--- src/rtl/e203_exu_flush_arb_pkg.sv ---
// e203_exu_flush_arb_pkg: shared state and owner encodings for the flush arbiter.
package e203_flush_pkg;
  typedef enum logic {IDLE = 1'b0, BUSY = 1'b1} state_e;
  typedef enum logic {OWN_BRCH = 1'b0, OWN_EXCP = 1'b1} owner_e;
endpackage

--- src/rtl/e203_exu_flush_arb_if.sv ---
// e203_exu_flush_arb_if: requester/IFU flush bus; E203_FLUSH_ARB_PC_EN adds the PC fields.
interface e203_exu_flush_arb_if #(
  parameter int PC_SIZE = 32,
  parameter int CNT_W   = 16
);
  logic               excp_flush_req;
  logic               brch_flush_req;
  logic [PC_SIZE-1:0] excp_flush_op1;
  logic [PC_SIZE-1:0] excp_flush_op2;
  logic [PC_SIZE-1:0] brch_flush_op1;
  logic [PC_SIZE-1:0] brch_flush_op2;
  logic               excp_flush_ack;
  logic               brch_flush_ack;
  logic               pipe_flush_req;
  logic [PC_SIZE-1:0] pipe_flush_add_op1;
  logic [PC_SIZE-1:0] pipe_flush_add_op2;
  logic               pipe_flush_ack;
  logic               flush_pulse;
  logic               flush_owner_excp;
  logic               cnt_clr;
  logic [CNT_W-1:0]   flush_cnt;
`ifdef E203_FLUSH_ARB_PC_EN
  logic [PC_SIZE-1:0] excp_flush_pc;
  logic [PC_SIZE-1:0] brch_flush_pc;
  logic [PC_SIZE-1:0] pipe_flush_pc;
`endif
  modport slave (
`ifdef E203_FLUSH_ARB_PC_EN
    input  excp_flush_pc, brch_flush_pc,
    output pipe_flush_pc,
`endif
    input  excp_flush_req, brch_flush_req,
    input  excp_flush_op1, excp_flush_op2, brch_flush_op1, brch_flush_op2,
    output excp_flush_ack, brch_flush_ack,
    output pipe_flush_req, pipe_flush_add_op1, pipe_flush_add_op2,
    input  pipe_flush_ack,
    output flush_pulse, flush_owner_excp,
    input  cnt_clr,
    output flush_cnt
  );
  modport master (
`ifdef E203_FLUSH_ARB_PC_EN
    output excp_flush_pc, brch_flush_pc,
    input  pipe_flush_pc,
`endif
    output excp_flush_req, brch_flush_req,
    output excp_flush_op1, excp_flush_op2, brch_flush_op1, brch_flush_op2,
    input  excp_flush_ack, brch_flush_ack,
    input  pipe_flush_req, pipe_flush_add_op1, pipe_flush_add_op2,
    output pipe_flush_ack,
    input  flush_pulse, flush_owner_excp,
    output cnt_clr,
    input  flush_cnt
  );
endinterface

--- src/rtl/e203_exu_flush_arb_prio.sv ---
// e203_flush_prio_arb: fixed-priority one-hot grant, req[1] (excp) beats req[0] (brch).
module e203_flush_prio_arb (
  input  logic [1:0] req,
  output logic [1:0] gnt
);
  assign gnt = {req[1], req[0] & ~req[1]};
endmodule

--- src/rtl/e203_exu_flush_arb.sv ---
// e203_exu_flush_arb: two-requester non-preemptive flush arbiter toward the IFU; optional PC path under E203_FLUSH_ARB_PC_EN.
module e203_exu_flush_arb
  import e203_flush_pkg::*;
#(
  parameter int PC_SIZE = 32,
  parameter int CNT_W   = 16
) (
  input logic                 clk,
  input logic                 rst,
  e203_exu_flush_arb_if.slave bus
);
  state_e             state;
  owner_e             owner;
  logic [PC_SIZE-1:0] op1, op2;
  logic [CNT_W-1:0]   cnt;
  logic [1:0]         gnt;
  logic               busy, hs, take;
`ifdef E203_FLUSH_ARB_PC_EN
  logic [PC_SIZE-1:0] pc;
`endif
  e203_flush_prio_arb u_prio (
    .req({bus.excp_flush_req, bus.brch_flush_req}),
    .gnt(gnt)
  );
  // rst gates the handshake so a flush pending at reset never acks
  assign busy = (state == BUSY) & ~rst;
  assign hs   = busy & bus.pipe_flush_ack;
  assign take = (state == IDLE) & (|gnt);
  always_ff @(posedge clk) begin
    if (rst) begin
      state <= IDLE;
      owner <= OWN_BRCH;
      op1   <= '0;
      op2   <= '0;
`ifdef E203_FLUSH_ARB_PC_EN
      pc    <= '0;
`endif
    end else begin
      state <= (state == IDLE) ? (take ? BUSY : IDLE) : (bus.pipe_flush_ack ? IDLE : BUSY);
      owner <= take ? (gnt[1] ? OWN_EXCP : OWN_BRCH) : owner;
      op1   <= take ? (gnt[1] ? bus.excp_flush_op1 : bus.brch_flush_op1) : op1;
      op2   <= take ? (gnt[1] ? bus.excp_flush_op2 : bus.brch_flush_op2) : op2;
`ifdef E203_FLUSH_ARB_PC_EN
      pc    <= take ? (gnt[1] ? bus.excp_flush_pc : bus.brch_flush_pc) : pc;
`endif
    end
  end
  always_ff @(posedge clk) begin
    if (rst | bus.cnt_clr) cnt <= '0;
    else if (hs & ~&cnt) cnt <= cnt + 1'b1;
  end
  assign bus.pipe_flush_req     = busy;
  assign bus.flush_pulse        = hs;
  assign bus.excp_flush_ack     = hs & (owner == OWN_EXCP);
  assign bus.brch_flush_ack     = hs & (owner == OWN_BRCH);
  assign bus.flush_owner_excp   = (owner == OWN_EXCP);
  assign bus.pipe_flush_add_op1 = op1;
  assign bus.pipe_flush_add_op2 = op2;
  assign bus.flush_cnt          = cnt;
`ifdef E203_FLUSH_ARB_PC_EN
  assign bus.pipe_flush_pc      = pc;
`endif
endmodule

--- src/flat_wrapper.sv ---
// flat-port wrapper written by rule: the top's interface ports become plain ports
module e203_exu_flush_arb_flat import e203_flush_pkg::*;
#(
  parameter int PC_SIZE = 32,
  parameter int CNT_W   = 16
)
  (clk, rst, bus_excp_flush_req, bus_brch_flush_req, bus_excp_flush_op1, bus_excp_flush_op2, bus_brch_flush_op1, bus_brch_flush_op2, bus_excp_flush_ack, bus_brch_flush_ack, bus_pipe_flush_req, bus_pipe_flush_add_op1, bus_pipe_flush_add_op2, bus_pipe_flush_ack, bus_flush_pulse, bus_flush_owner_excp, bus_cnt_clr, bus_flush_cnt);
  e203_exu_flush_arb_if #(.PC_SIZE(PC_SIZE), .CNT_W(CNT_W)) bus_i ();
  input logic clk;
  input logic rst;
  input wire logic [$bits(bus_i.excp_flush_req)-1:0] bus_excp_flush_req;
  input wire logic [$bits(bus_i.brch_flush_req)-1:0] bus_brch_flush_req;
  input wire logic [$bits(bus_i.excp_flush_op1)-1:0] bus_excp_flush_op1;
  input wire logic [$bits(bus_i.excp_flush_op2)-1:0] bus_excp_flush_op2;
  input wire logic [$bits(bus_i.brch_flush_op1)-1:0] bus_brch_flush_op1;
  input wire logic [$bits(bus_i.brch_flush_op2)-1:0] bus_brch_flush_op2;
  output wire logic [$bits(bus_i.excp_flush_ack)-1:0] bus_excp_flush_ack;
  output wire logic [$bits(bus_i.brch_flush_ack)-1:0] bus_brch_flush_ack;
  output wire logic [$bits(bus_i.pipe_flush_req)-1:0] bus_pipe_flush_req;
  output wire logic [$bits(bus_i.pipe_flush_add_op1)-1:0] bus_pipe_flush_add_op1;
  output wire logic [$bits(bus_i.pipe_flush_add_op2)-1:0] bus_pipe_flush_add_op2;
  input wire logic [$bits(bus_i.pipe_flush_ack)-1:0] bus_pipe_flush_ack;
  output wire logic [$bits(bus_i.flush_pulse)-1:0] bus_flush_pulse;
  output wire logic [$bits(bus_i.flush_owner_excp)-1:0] bus_flush_owner_excp;
  input wire logic [$bits(bus_i.cnt_clr)-1:0] bus_cnt_clr;
  output wire logic [$bits(bus_i.flush_cnt)-1:0] bus_flush_cnt;
  assign bus_i.excp_flush_req = bus_excp_flush_req;
  assign bus_i.brch_flush_req = bus_brch_flush_req;
  assign bus_i.excp_flush_op1 = bus_excp_flush_op1;
  assign bus_i.excp_flush_op2 = bus_excp_flush_op2;
  assign bus_i.brch_flush_op1 = bus_brch_flush_op1;
  assign bus_i.brch_flush_op2 = bus_brch_flush_op2;
  assign bus_excp_flush_ack = bus_i.excp_flush_ack;
  assign bus_brch_flush_ack = bus_i.brch_flush_ack;
  assign bus_pipe_flush_req = bus_i.pipe_flush_req;
  assign bus_pipe_flush_add_op1 = bus_i.pipe_flush_add_op1;
  assign bus_pipe_flush_add_op2 = bus_i.pipe_flush_add_op2;
  assign bus_i.pipe_flush_ack = bus_pipe_flush_ack;
  assign bus_flush_pulse = bus_i.flush_pulse;
  assign bus_flush_owner_excp = bus_i.flush_owner_excp;
  assign bus_i.cnt_clr = bus_cnt_clr;
  assign bus_flush_cnt = bus_i.flush_cnt;
  e203_exu_flush_arb #(.PC_SIZE(PC_SIZE), .CNT_W(CNT_W)) u_core (.clk(clk), .rst(rst), .bus(bus_i));
endmodule
--- config.mk ---
export PLATFORM = asap7
export DESIGN_NAME = e203_exu_flush_arb_flat
export DESIGN_NICKNAME = d
export VERILOG_FILES = /design/src/rtl/e203_exu_flush_arb_pkg.sv /design/src/rtl/e203_exu_flush_arb_if.sv /design/src/rtl/e203_exu_flush_arb_prio.sv /design/src/rtl/e203_exu_flush_arb.sv /design/src/flat_wrapper.sv
export SDC_FILE = /design/constraint.sdc
export NUM_CORES = 1
export LEC_CHECK = 0
export ABC_CLOCK_PERIOD_IN_PS = 660
export BUFFER_PORTS_ARGS = -buffer_cell BUFx2_ASAP7_75t_R
export CELL_PAD_IN_SITES_DETAIL_PLACEMENT = 1
export CELL_PAD_IN_SITES_GLOBAL_PLACEMENT = 1
export CORE_MARGIN = 1
export CORE_UTILIZATION = 30
export CORNER = TC
export DETAILED_ROUTE_END_ITERATION = 10
export PLACE_DENSITY_LB_ADDON = 0.1
export SLEW_MARGIN = 0
export SYNTH_ARGS = -nofsm -noshare
export SYNTH_HDL_FRONTEND = slang
export SYNTH_SLANG_ARGS = --single-unit
--- constraint.sdc ---
# times in ps, capacitances in fF
create_clock -name clk -period 660 [get_ports clk]
set_input_delay 99 -clock clk [delete_from_list [all_inputs] [get_ports clk]]
set_output_delay 99 -clock clk [all_outputs]
set_load 2 [all_outputs]
# Yosys cells after proc, flatten, opt, wreduce, memory -nomap -nowiden
# Index checks and enable logic that the tools add are counted.
dict set report word_totals {
  ff_bits 82
  in_bits 134
  output_inout_bits 85
}
dict set report op_classes {
  addsub 1
  muxes 6
  bitwise 12
  reduce_logical 3
}
# op count
set op_table {}
lappend op_table {{two-way mux 32 bit} 2}
lappend op_table {{adder 16 x 1 -> 16 bit (second input constant)} 1}
lappend op_table {{AND reduction 16 bit} 1}
lappend op_table {{bitwise AND 1 bit} 7}
lappend op_table {{two-way mux 1 bit} 4}
lappend op_table {{NOT 1 bit} 4}
lappend op_table {{OR reduction 2 bit} 1}
lappend op_table {{zero test 1 bit} 1}
lappend op_table {{bitwise OR 1 bit} 1}

# Longest topological paths before layout
# Gate-level depths: netlist (run 1).
dict set report depth {
  word_depth 6
  mapped_depth 7
  mapped_depth_nobuf 5
}

# Hierarchy
# Synthesis (run 1) repeated with hierarchy kept, for this count alone.
dict set report unflattened {
  hier_cells 535
  area_unflattened_um2 65.610
}
# mod instances cells_per_inst area_per_inst_um2
set modules_own_cells {}
lappend modules_own_cells {e203_exu_flush_arb 1 532 65.333}
lappend modules_own_cells {e203_flush_prio_arb 1 3 0.277}

# Least setup slack after synthesis (run 1)
# Ideal clock, no wire load.
dict set report synth_timing {
  kind {input-to-output}
  start {in rst}
  end {out bus_brch_flush_ack}
  arrival_ps 209.4
  required_time_ps 561.0
  setup_slack_ps 351.6
  path_stages 4
  path_cell_list {BUFx2 OR2x2 INVx2 AND3x1}
}
dict set report synth_via {
  elab_chain_len 4
}
# item line_no
set synth_rtl {}
lappend synth_rtl {{start: declaration} flat_wrapper.sv:10} ;# input logic rst;
lappend synth_rtl {{NOT 1 bit} e203_exu_flush_arb.sv:26} ;# assign busy = (state == BUSY) & ~rst;
lappend synth_rtl {{bitwise AND 1 bit} e203_exu_flush_arb.sv:26}
lappend synth_rtl {{named net bus_pipe_flush_req} flat_wrapper.sv:19} ;# output wire logic [$bits(bus_i.pipe_flush_req)-1:0] bus_pipe_flush_req;
lappend synth_rtl {{bitwise AND 1 bit} e203_exu_flush_arb.sv:27} ;# assign hs = busy & bus.pipe_flush_ack;
lappend synth_rtl {{bitwise AND 1 bit} e203_exu_flush_arb.sv:55} ;# assign bus.brch_flush_ack = hs & (owner == OWN_BRCH);
lappend synth_rtl {{end: declaration} flat_wrapper.sv:18} ;# output wire logic [$bits(bus_i.brch_flush_ack)-1:0] bus_brch_flush_ack;
# The timed path passes the listed nets, and every way through them passes these cells.

# Worst setup path in the final report (run 1)
dict set report layout_timing {
  start {in rst}
  end {out bus_flush_pulse}
}
dict set report layout_via {
  elab_chain_len 3
}
# item line_no
set layout_rtl {}
lappend layout_rtl {{NOT 1 bit} e203_exu_flush_arb.sv:26}
lappend layout_rtl {{bitwise AND 1 bit} e203_exu_flush_arb.sv:26}
lappend layout_rtl {{bitwise AND 1 bit} e203_exu_flush_arb.sv:27}
lappend layout_rtl {{end: declaration} flat_wrapper.sv:23} ;# output wire logic [$bits(bus_i.flush_pulse)-1:0] bus_flush_pulse;
# No other way between the ends.

==> summary.txt, run 1 <==
Yosys
  • Top cell type's share of synthesized area: between 30% and 40%
  • Complex-gate fraction of the synthesized area: 33.5%
  • Avg Cell Area, Syn: 0.123 µm²
  • Asr flop ratio synth: 0%
  • Top post-synthesis cells by count: 150 x INVx1, 82 x DFFHQNx1, 69 x OA211x2, 68 x NAND2x1, 67 x AOI211x1
  • Synth Instances: between 500 and 600
  • Yosys warning total: 1
  • Most frequent cell after synthesis: INVx1
  • Count of distinct cell types in the synthesized netlist: 27
  • Share of the yosys chip area belonging to registers: about 36%
  • Synthesized flop and latch total: around 80
  • Largest family of logic cells by synthesized area: compound AO/OA/AOI/OAI gates
  • Adder-Cell Fraction of Synth Area: 0%
  • Top_reg_cell synth: DFFHQNx1
  • Synth Net Count: 683
  • Post-Syn Area: 67.3 µm²
  • Post-synth top area cell: DFFHQNx1
  • Simple-Gate Fraction of Synth Area: approximately 16%
  • Top post-synthesis cells by area: DFFHQNx1 36%, AOI211x1 17%, OA211x2 12%
  • Xor and xnor fraction of the mapped netlist area: 0%

Setup path
  • CP Max Fanout: 28
  • R2r worst-path depth: 4
  • Critical R2R Capture: u_core.bus.flush_cnt[0]$_SDFFE_PP0P_
  • Worst setup SP type: input pin
  • Worst r2r src: u_core.bus.flush_cnt[8]$_SDFFE_PP0P_
  • CP Data Required Time: approximately 560 ps
  • Worst Path Class, Setup: in -> out
  • Flop2flop setup slack: between 300 and 400 ps
  • Worst setup EP type: output pin
  • CP arrival: approximately 270 ps

Clocking
  • CTS tree: done
  • Number of CTS-inserted buffers: 9
  • Root buf cell: BUFx4
  • Postcts setup bufs: 0
  • H-tree depth: 3
  • PostCTS Resize Cnt: 0
  • Clock tree buffer depth: 2
  • Sink Count: 82
  • Reg clk slew, reported paths: 25 ps
  • # hold bufs at CTS: 0
  • Latest clock arrival within the worst-skew pair: 64 ps

Drt
  • Final wirelength: around 1.8 mm
  • DR WL M3: 782 µm
  • Starting DRT DRC Count: 86
  • Remaining antenna violation count: 0
  • Vias/cell: 6.36
  • DR pass1 iterations: 3
  • Wire per inst: around 2.1 µm
  • M4 Routed Length: 203 µm
  • DRT M2 WL: around 670 µm
  • Vias: about 5400
  • DRC: 0

Placement
  • Buffers on Ports: around 220
  • Post-DP HPWL: 1.36 mm
  • Routability cong.: about 0.55
  • Post-Place Cells: between 800 and 900

Global route
  • Total gr overflow: 0
  • Largest net degree at the start of global routing: 130
  • Vias in the first global route: 5722
  • M4 GRT Util: 4.21%
  • First-pass GRT wire length: between 2 and 3 mm
  • GR Util M3: about 14%
  • Global Route Usage Sum: between 7 and 8%
  • Busiest layer in global routing: M2
  • M2 Use GR: 15.4%

Timing
  • Fin. max-slew vios: 0
  • Max_slew headroom: 42.9%
  • Final Hold Fails: 0
  • Max Clk Rate: around 2700 MHz
  • Hold Worst Slack: ~56 ps
  • Clk_skew: between 4 and 5 ps
  • Tmin final: around 370 ps
  • Worst-margin pin slew: approximately 180 ps
  • RSZ-0062 raised after global routing: no
  • Setup TNS: 0 ps
  • Final Cycle Share: a little under three fifths
  • Final Setup Violations: 0

Cells and area
  • Nets: around 880
  • Ant diodes: 0
  • Layout Cells excl Fill: 853
  • Proportion of layout cells with a drive suffix above 1: a little over two fifths
  • Area grow syn2layout: 27.5%

Power
  • Lkg Pwr: roughly 0.066 µW
  • P per Cell Area: between 4000 and 5000 nW/µm²
  • Worst vdd ir: about 1200 µV

Min path
  • Hold path cells: 1
  • HP Class: reg -> reg
  • Min-delay src: u_core.bus.flush_cnt[15]$_SDFFE_PP0P_
  • Hold Path End: u_core.bus.flush_cnt[15]$_SDFFE_PP0P_

Die
  • Die Ht: around 17 µm
  • Boundary pin count: approximately 220
  • Die X: 17.0 µm
  • Core area: 221 µm²
  • Cell Rows: 55
  • Die area: about 290 µm²
  • Initial Util: 30.4%

Run status
  • Status: completed

Job
  • Max Cap Viol: 0
[worst max-delay path, cell delays in order]
cell     delay [ps]
BUFx3            45
OR2x2            48
INVx2            21
NAND2x1          18
INVx1            13
BUFx2            23
[through the flow]
step	utilization [%]	cell area (µm²)	total power (µW)	setup WS, ps
global placement	37.8	83.6	274	284
detailed placement	37.8	83.6	275	284
finish	38.7	85.8	366	288
floorplan	-	67.3	239	352
CTS	38.6	85.3	370	283
global route	38.7	85.8	380	278
[worst max-delay path by stage]
stage	to	startpoint	cells after the start	slack, ps
after floorplan	bus_brch_flush_ack	rst	4	352
after global placement	bus_flush_pulse	rst	6	284
after detailed placement	bus_flush_pulse	rst	6	284
after CTS	bus_flush_pulse	rst	6	283
after global routing	bus_flush_pulse	rst	6	278
final	bus_flush_pulse	rst	6	288
[flip-flops by register name (all words and copies together) (netlist names)]
register,flops
u_core.bus.pipe_flush_add_op1,32
u_core.bus.pipe_flush_add_op2,32
u_core.bus.flush_cnt,16
u_core.bus.flush_owner_excp,1
u_core.state,1
[routing by layer]
| metal | share of wire [%] | up-vias |
|---|---|---|
| M1 | - | 2203 |
| M2 | 37 | 2798 |
| M3 | 44 | 302 |
| M4 | 11 | 120 |
| M5 | 7.2 | 0 |
| M6 | 0 | 0 |
| M7 | 0 | - |
[power by group]
group	leakage, µW	internal (µW)	total, µW	switching [µW]
sequential	0.0185	164	173	8.70
combinational	0.0448	45.3	94.9	49.6
clock	0.00231	49.3	98.3	48.9
total	0.0656	259	366	107
[layout make-up]
type                    instances  area, µm²
clock buffers                  12       1.68
clock inverters                 1     0.0729
fillers                      1409        136
inverters                     151       6.62
multi-input cells             274       33.5
flip-flops and latches         82       23.9
well taps                     110       3.21
repair buffers                223       16.8
[layout by cell type, fill, tap and decap left out, types with 2 or more instances in the layout]
cell,netlist,final
NOR2x1,5,5
AOI21x1,2,2
NAND2x1,68,68
DFFHQNx1,82,82
AO21x1,4,4
OR4x1,13,13
OR5x1,2,2
OA211x2,69,69
OA21x2,7,7
OR3x1,5,5
BUFx3,1,5
AND4x1,2,2
NOR3x1,4,4
OAI21x1,2,2
BUFx24,0,2
OR2x2,5,5
INVx1,150,150
AND5x1,4,4
BUFx2,39,216
OA31x2,4,4
AOI211x1,67,67
BUFx4,0,9
AND3x1,7,7
[cells by family (layout without fill, tap and decap cells)]
family,count (synthesis),in the layout
compound gates,157,157
flops,82,82
simple gates,117,117
buf+inv,193,387
(Power assumes the default switching activity.)
==> run 2: changes to the inputs <==
--- a/config.mk
+++ b/config.mk
@@ -5,7 +5,8 @@
 export SDC_FILE = /design/constraint.sdc
 export NUM_CORES = 1
 export LEC_CHECK = 0
-export ABC_CLOCK_PERIOD_IN_PS = 660
+export ABC_AREA = 1
+export ABC_CLOCK_PERIOD_IN_PS = 330
 export BUFFER_PORTS_ARGS = -buffer_cell BUFx2_ASAP7_75t_R
 export CELL_PAD_IN_SITES_DETAIL_PLACEMENT = 1
 export CELL_PAD_IN_SITES_GLOBAL_PLACEMENT = 1
==> constraint.sdc (replaced) <==
# times in ps, capacitances in fF
create_clock -name clk -period 330 [get_ports clk]
set_input_delay 49.5 -clock clk [delete_from_list [all_inputs] [get_ports clk]]
set_output_delay 49.5 -clock clk [all_outputs]
set_load 2 [all_outputs]
==> run 2 against run 1 <==
Highest routed layer unchanged. Power up 100%. Critical endpoint is now u_core.bus.flush_cnt[6]$_SDFFE_PP0P_. Critical path type is now reg -> reg. Sequential share of layout area is 0.19 points higher. Final cell count rose by 4.7%. Via count down 1.3%. Clock-buffer cell count rose by 1. Setup slack got worse by 240 ps. Core utilization rose by 0.89 points. Register-to-register slack worse by 320 ps.
==> summary.txt, run 2 <==
Cells and area
  • Layout Cells excl Fill: 893 (+4.7%)
  • Proportion of layout cells with a drive suffix above 1: 59.1% (+15 points)
  • Final cell area excluding filler cells: 85.2 µm² (-0.66%)
  • Commonest non-fill, non-tap cells in the layout: 218 x BUFx2, 131 x OA21x2, 86 x INVx1, 82 x DFFHQNx1, 73 x AND2x2
  • Area grow syn2layout: 29.3%
  • Nets: 914 (+4.5%)
  • Ant diodes: 0 (unchanged)
  • Most common cell after layout, fill and taps aside: BUFx2

Die
  • Die area: 283 µm² (-1.8%)
  • Boundary pin count: 219 (unchanged)
  • Die X: 16.8 µm (-0.91%)
  • Cell Rows: 54 (-1.8%)
  • Initial Util: 30.6% (+0.26 points)
  • Die Ht: 16.8 µm (-0.91%)
  • Core area: 215 µm² (-2.9%)

Global route
  • Largest net degree at the start of global routing: 66 (-49%)
  • Global Route Usage Sum: 7.58% (about the same)
  • Total gr overflow: 0 (unchanged)
  • Vias in the first global route: 5661 (-1.1%)
  • First-pass GRT wire length: 2.75 mm (-1.3%)

Setup path
  • CP Data Required Time: 383 ps (-178 ps)
  • CP max stage delay: 76 ps (+28 ps)
  • R2r worst-path depth: 7 (+3)
  • CP bufs+invs: 1 (-3)
  • Worst path slowest cell: DFFHQNx1
  • CP Depth: 7 (+1)
  • Flop2flop setup slack: 48 ps (-316 ps)
  • Worst path cell trace: NOR2x2 -> NAND2x2 -> NOR2x2 -> NAND2x2 -> INVx1 -> OA21x2 -> NOR2x1
  • Worst setup SP type: flop
  • Kind of cell adding the most delay to the critical path: simple AND/OR/NAND/NOR gates
  • Worst setup EP type: flop
  • CP Max Fanout: 9 (-68%)
  • Worst Path Class, Setup: reg -> reg
  • CP arrival: 335 ps (+62 ps)

Yosys
  • Most frequent cell after synthesis: OA21x2
  • Count of distinct cell types in the synthesized netlist: 22 (-19%)
  • Synth Instances: 576 (+4.9%)
  • Top post-synthesis cells by count: 131 x OA21x2, 89 x INVx1, 82 x DFFHQNx1, 73 x AND2x2, 70 x AO21x1
  • Post-synth top area cell: DFFHQNx1
  • Adder-Cell Fraction of Synth Area: 0% (unchanged)
  • Avg Cell Area, Syn: 0.114 µm² (-6.7%)
  • Top post-synthesis cells by area: DFFHQNx1 36%, OA21x2 20%, AND2x2 9.7%
  • Synth Net Count: 710 (+4.0%)
  • Top cell type's share of synthesized area: 36.3% (+0.75 points)
  • Yosys warning total: 1 (unchanged)
  • Largest family of logic cells by synthesized area: compound AO/OA/AOI/OAI gates
  • Asr flop ratio synth: 0% (unchanged)
  • Simple-Gate Fraction of Synth Area: 19.2% (+3.0 points)
  • Share of the yosys chip area belonging to registers: 36.3% (+0.75 points)
  • Complex-gate fraction of the synthesized area: 33.7% (+0.17 points)
  • Xor and xnor fraction of the mapped netlist area: 0.509% (+0.51 points)
  • Synthesized flop and latch total: 82 (unchanged)
  • Post-Syn Area: 65.9 µm² (-2.1%)
  • Top_reg_cell synth: DFFHQNx1

Clocking
  • Root buf cell: BUFx4
  • # hold bufs at CTS: 0 (unchanged)
  • Sink Count: 82 (unchanged)
  • Number of CTS-inserted buffers: 9 (unchanged)
  • CTS tree: done
  • Reg clk slew, reported paths: 26 ps (about the same)
  • Postcts setup bufs: 0 (unchanged)
  • Latest clock arrival within the worst-skew pair: 64 ps (about the same)
  • PostCTS Resize Cnt: 0 (unchanged)
  • H-tree depth: 3 (unchanged)
  • Clock tree buffer depth: 2 (unchanged)

Timing
  • Final Cycle Share: ~86%
  • Setup TNS: 0 ps (unchanged)
  • Clk_skew: 4.06 ps (-0.134 ps)
  • Tmin final: 282 ps
  • RSZ-0062 raised after global routing: no
  • Max_slew headroom: 32.9% (-10 points)
  • Fin. max-slew vios: 0 (unchanged)
  • Final Setup Violations: 0 (unchanged)
  • Final Hold Fails: 0 (unchanged)
  • Max Clk Rate: 3540 MHz
  • Worst-margin pin slew: 215 ps (+32.0 ps)

Power
  • P per Cell Area: 8770 nW/µm² (+110%)
  • Lkg Pwr: 0.0754 µW (+15%)
  • Worst vdd ir: 2330 µV (+97%)

Placement
  • Routability cong.: 0.566 (+2.8%)
  • Buffers on Ports: 218 (unchanged)
  • Placed Area: 83.4 µm² (-0.19%)
  • Post-Place Cells: 877 (+4.5%)
  • Post-DP HPWL: 1.37 mm (+0.34%)

Drt
  • DR pass1 iterations: 3 (unchanged)
  • Vias: 5352 (-1.3%)
  • Final wirelength: 1.75 mm (-1.9%)
  • Remaining antenna violation count: 0 (unchanged)
  • Starting DRT DRC Count: 65 (-24%)
  • Wire per inst: 1.96 µm (-6.3%)
  • Vias/cell: 5.99 (-5.7%)
  • DRC: 0 (unchanged)

Run status
  • Status: completed

Min path
  • Hold path cells: 3 (+2)
  • HP Class: in -> reg

Job
  • Max Cap Viol: 0 (unchanged)
[run 2: worst register-to-register path, stage by stage, from the launching register on]
cell and delay, ps:
DFFHQNx1 76, NOR2x2 29, NAND2x2 28, NOR2x2 27, NAND2x2 33, INVx1 36
OA21x2 33, NOR2x1 10
[run 2: final cells by class]
type                            instances  area [µm²]
Tap cell                              108        3.15
Clock buffer                           13        1.56
Fill cell                            1463         130
Timing Repair Buffer                  228        16.9
Inverter                               94        4.24
Clock inverter                          3       0.219
Sequential cell                        82        23.9
Multi-Input combinational cell        365        35.2
[run 2: layer usage]
metal	share of wire (%)	vias to the layer above	routed length [µm]	GRT usage [%]
M7	0	-	0	0
M6	0	0	0	0
M5	5.8	0	102	2.87
M4	9.6	128	167	3.80
M3	45	296	793	14.8
M2	39	2684	684	15.7
M1	-	2244	-	-
[run 2: logic make-up after synthesis]
group / Yosys count
buf+inv: 129
xor+xnor: 2
compound gates: 224
flops: 82
simple gates: 139
[run 2: path summary, 6_finish.rpt]
kind | startpoint | to
max | u_core.bus.flush_cnt[0]$_SDFFE_PP0P_ | u_core.bus.flush_cnt[6]$_SDFFE_PP0P_
min | bus_pipe_flush_ack | u_core.state$_SDFF_PP0_
max reg2reg | u_core.bus.flush_cnt[0]$_SDFFE_PP0P_ | u_core.bus.flush_cnt[6]$_SDFFE_PP0P_
min reg2reg | u_core.bus.flush_cnt[12]$_SDFFE_PP0P_ | u_core.bus.flush_cnt[12]$_SDFFE_PP0P_
[run 2: power by group]
group | leakage [µW] | internal (µW) | switching (µW)
Sequential | 0.0185 | 328 | 7.66
Clock | 0.00219 | 89.0 | 103
Combinational | 0.0548 | 120 | 99.3
Total | 0.0754 | 537 | 210
[run 2: through the flow]
step                util, %  setup WS [ps]  total power [µW]  hold WS, ps
finish                 39.6           47.6               747         14.1
global route           39.6           33.5               776         10.1
CTS                    39.6           42.5               757         11.8
detailed placement     38.8           45.6               570         78.4
global placement       38.8           49.8               569         76.2
floorplan                 -           63.5               499         62.7
==> run 3: changes to the inputs <==
--- a/config.mk
+++ b/config.mk
@@ -14,6 +14,7 @@
 export CORE_UTILIZATION = 30
 export CORNER = TC
 export DETAILED_ROUTE_END_ITERATION = 10
+export GPL_TIMING_DRIVEN = 0
 export PLACE_DENSITY_LB_ADDON = 0.1
 export SLEW_MARGIN = 0
 export SYNTH_ARGS = -nofsm -noshare
==> constraint.sdc (replaced) <==
# times in ps, capacitances in fF
create_clock -name clk -period 330 [get_ports clk]
set_input_delay 49.5 -clock clk [delete_from_list [all_inputs] [get_ports clk]]
set_output_delay 49.5 -clock clk [all_outputs]
set_load 1 [all_outputs]
==> run 3 against run 2 <==
Sequential cell count did not move. Hold slack improved by 2.0 ps. First-iteration DRC count fell by 26%. Final cell count rose by 2.8%. Sequential power barely moved. Clock-buffer cell count rose by 2. Setup slack got worse by 7.9 ps. Via count rose by 3.4%. Combinational power fell by 2%. Non-clock buffer count rose by 25. Die area did not move. Critical path type unchanged. Largest cell class unchanged. Highest routed layer unchanged.
==> summary.txt, run 3 (synthesized netlist as in run 2, its figures left out) <==
Run status
  • Status: completed

Clocking
  • Number of CTS-inserted buffers: 9 (unchanged)
  • Clock tree buffer depth: 2 (unchanged)
  • Postcts setup bufs: 0 (unchanged)
  • H-tree depth: 3 (unchanged)
  • Root buf cell: BUFx4
  • Sink Count: 82 (unchanged)
  • Reg clk slew, reported paths: 25 ps (about the same)
  • # hold bufs at CTS: 0 (unchanged)
  • Latest clock arrival within the worst-skew pair: 64 ps (about the same)
  • CTS tree: done
  • PostCTS Resize Cnt: 0 (unchanged)

Setup path
  • R2r worst-path depth: 7 (unchanged)
  • Worst path cell trace: NOR2x2 -> NAND2x2 -> NOR2x2 -> AOI21x1 -> INVx3 -> NAND2x1 -> AOI21x1
  • CP Max Fanout: 9 (unchanged)
  • Worst path slowest cell: DFFHQNx1
  • CP bufs+invs: 1 (unchanged)
  • Worst Path Class, Setup: reg -> reg
  • CP arrival: 349 ps (+14 ps)
  • Critical R2R Capture: u_core.bus.flush_cnt[10]$_SDFFE_PP0P_
  • Flop2flop setup slack: 40 ps (-8 ps)
  • Crit path launch: u_core.bus.flush_cnt[0]$_SDFFE_PP0P_
  • Worst setup SP type: flop
  • Kind of cell adding the most delay to the critical path: simple AND/OR/NAND/NOR gates
  • CP Data Required Time: 389 ps (+6 ps)
  • CP max stage delay: 76 ps (about the same)
  • Worst r2r src: u_core.bus.flush_cnt[0]$_SDFFE_PP0P_
  • Worst setup EP type: flop

Cells and area
  • Nets: 939 (+2.7%)
  • Proportion of layout cells with a drive suffix above 1: 59.9% (+0.77 points)
  • Most common cell after layout, fill and taps aside: BUFx2
  • Area grow syn2layout: 31.3%
  • Final Util: 40.3% (+0.62 points)
  • Final cell area excluding filler cells: 86.5 µm² (+1.6%)
  • Ant diodes: 0 (unchanged)
  • Commonest non-fill, non-tap cells in the layout: 255 x BUFx2, 131 x OA21x2, 89 x INVx1, 82 x DFFHQNx1, 73 x AND2x2

Global route
  • Largest net degree at the start of global routing: 13 (-80%)
  • Global Route Usage Sum: 8.19% (+0.61 points)
  • Total gr overflow: 0 (unchanged)
  • First-pass GRT wire length: 2.94 mm (+6.8%)
  • Vias in the first global route: 5912 (+4.4%)

Power
  • Clock power frac: 24.5% (-1.2 points)
  • Lkg Pwr: 0.0761 µW (+0.90%)
  • Sw Share: 27.4% (-0.67 points)
  • Seq pwr share: 46.1% (+1.2 points)
  • P per Cell Area: 8420 nW/µm² (-4.0%)
  • Internal Power: 528 µW (-1.6%)
  • Power, Total: 728 µW (-2.5%)
  • Logic pwr share: 29.4% (about the same)
  • Worst vdd ir: 2370 µV (+1.8%)
  • P_sw: 200 µW (-4.8%)

Drt
  • Vias: 5536 (+3.4%)
  • Wire per inst: 2.07 µm (+5.6%)
  • Top Layer Used: M5
  • Starting DRT DRC Count: 48 (-26%)
  • DR WL M3: 850 µm (+7.2%)
  • Vias/cell: 6.03 (+0.62%)
  • Remaining antenna violation count: 0 (unchanged)
  • M4 Routed Length: 177 µm (+6.0%)
  • DR pass1 iterations: 3 (unchanged)
  • DRT M2 WL: 748 µm (+9.4%)
  • DRC: 0 (unchanged)
  • Final wirelength: 1.90 mm (+8.5%)

Timing
  • Max_slew headroom: 62.7% (+30 points)
  • Setup ws final: 39.7 ps (-7.93 ps)
  • Tmin final: 290 ps (+7.93 ps)
  • Final Hold Fails: 0 (unchanged)
  • Max Clk Rate: 3440 MHz (-2.7%)
  • Final Cycle Share: 88.0% (+2.4 points)
  • RSZ-0062 raised after global routing: no
  • Setup TNS: 0 ps (unchanged)
  • Fin. max-slew vios: 0 (unchanged)
  • Clk_skew: 3.66 ps (-0.395 ps)
  • Worst-margin pin slew: 119 ps (-95.1 ps)
  • Final Setup Violations: 0 (unchanged)

Die
  • Core area: 215 µm² (unchanged)
  • Die area: 283 µm² (unchanged)
  • Die X: 16.8 µm (unchanged)
  • Initial Util: 30.6% (unchanged)
  • Cell Rows: 54 (unchanged)
  • Boundary pin count: 219 (unchanged)
  • Die Ht: 16.8 µm (unchanged)

Min path
  • Hold path cells: 3 (unchanged)
  • Hold Path End: u_core.state$_SDFF_PP0_
  • Min-delay src: bus_pipe_flush_ack
  • HP Class: in -> reg

Placement
  • Place WS: 40.4 ps (-5.26 ps)
  • Buffers on Ports: 218 (unchanged)
  • Placed Area: 84.9 µm² (+1.8%)
  • Post-DP HPWL: 1.54 mm (+13%)
  • Routability cong.: 0.547 (-3.4%)

Job
  • Max Cap Viol: 0 (unchanged)
run 3: changes by cell type in the layout (fill, tap and decap cells not counted), sizes merged:
cell / change
BUF: +27
INV: -2
run 3: area by class of cell:
class | count | area [µm²]
fill | 1518 | 128
buffer | 35 | 2.55
multi-input combinational | 365 | 35.2
clock inverter | 1 | 0.0729
sequential | 82 | 23.9
timing repair buffer | 218 | 15.9
inverter | 94 | 4.20
clock buffer | 15 | 1.53
tap | 108 | 3.15
run 3: worst register-to-register path, delay by kind of cell (launching register included):
kind / cells / stage delay, ps
AO/OA/AOI/OAI: 2 / 75
buffers and inverters: 1 / 28
flip-flops: 1 / 76
AND/OR/NAND/NOR: 4 / 106
run 3: metrics by stage:
stage | cells | hold slack, ps
3_3_place_gp | 902 | 78.1
6_report | 918 | 16.0
4_1_cts | 918 | 14.2
3_5_place_dp | 902 | 79.5
2_1_floorplan | 576 | 62.7
5_1_grt | 918 | 12.0
run 3: worst max path at each step:
stage                                       endpoint  slack [ps]  cells past startpoint
2_1_floorplan   u_core.bus.flush_cnt[6]$_SDFFE_PP0P_          63                      7
3_3_place_gp    u_core.bus.flush_cnt[7]$_SDFFE_PP0P_          44                      7
3_5_place_dp    u_core.bus.flush_cnt[6]$_SDFFE_PP0P_          40                      7
4_1_cts        u_core.bus.flush_cnt[10]$_SDFFE_PP0P_          39                      7
5_1_grt        u_core.bus.flush_cnt[10]$_SDFFE_PP0P_          27                      7
6_report       u_core.bus.flush_cnt[10]$_SDFFE_PP0P_          40                      7
run 3: per-layer routing:
| metal | vias up | GRT usage, % |
|---|---|---|
| M4 | 128 | 4.26 |
| M5 | 0 | 3.27 |
| M3 | 275 | 15.8 |
| M1 | 2292 | - |
| M7 | - | 0 |
| M2 | 2841 | 16.9 |
| M6 | 0 | 0 |
run 3: power groups by stage:
| stage | sequential, µW | clock, µW | combinational (µW) |
|---|---|---|---|
| CTS | 336 | 183 | 218 |
| global route | 337 | 192 | 227 |
| detailed placement | 348 | 0 | 217 |
| global placement | 348 | 0 | 215 |
| finish | 336 | 178 | 214 |
| floorplan | 347 | 0 | 141 |
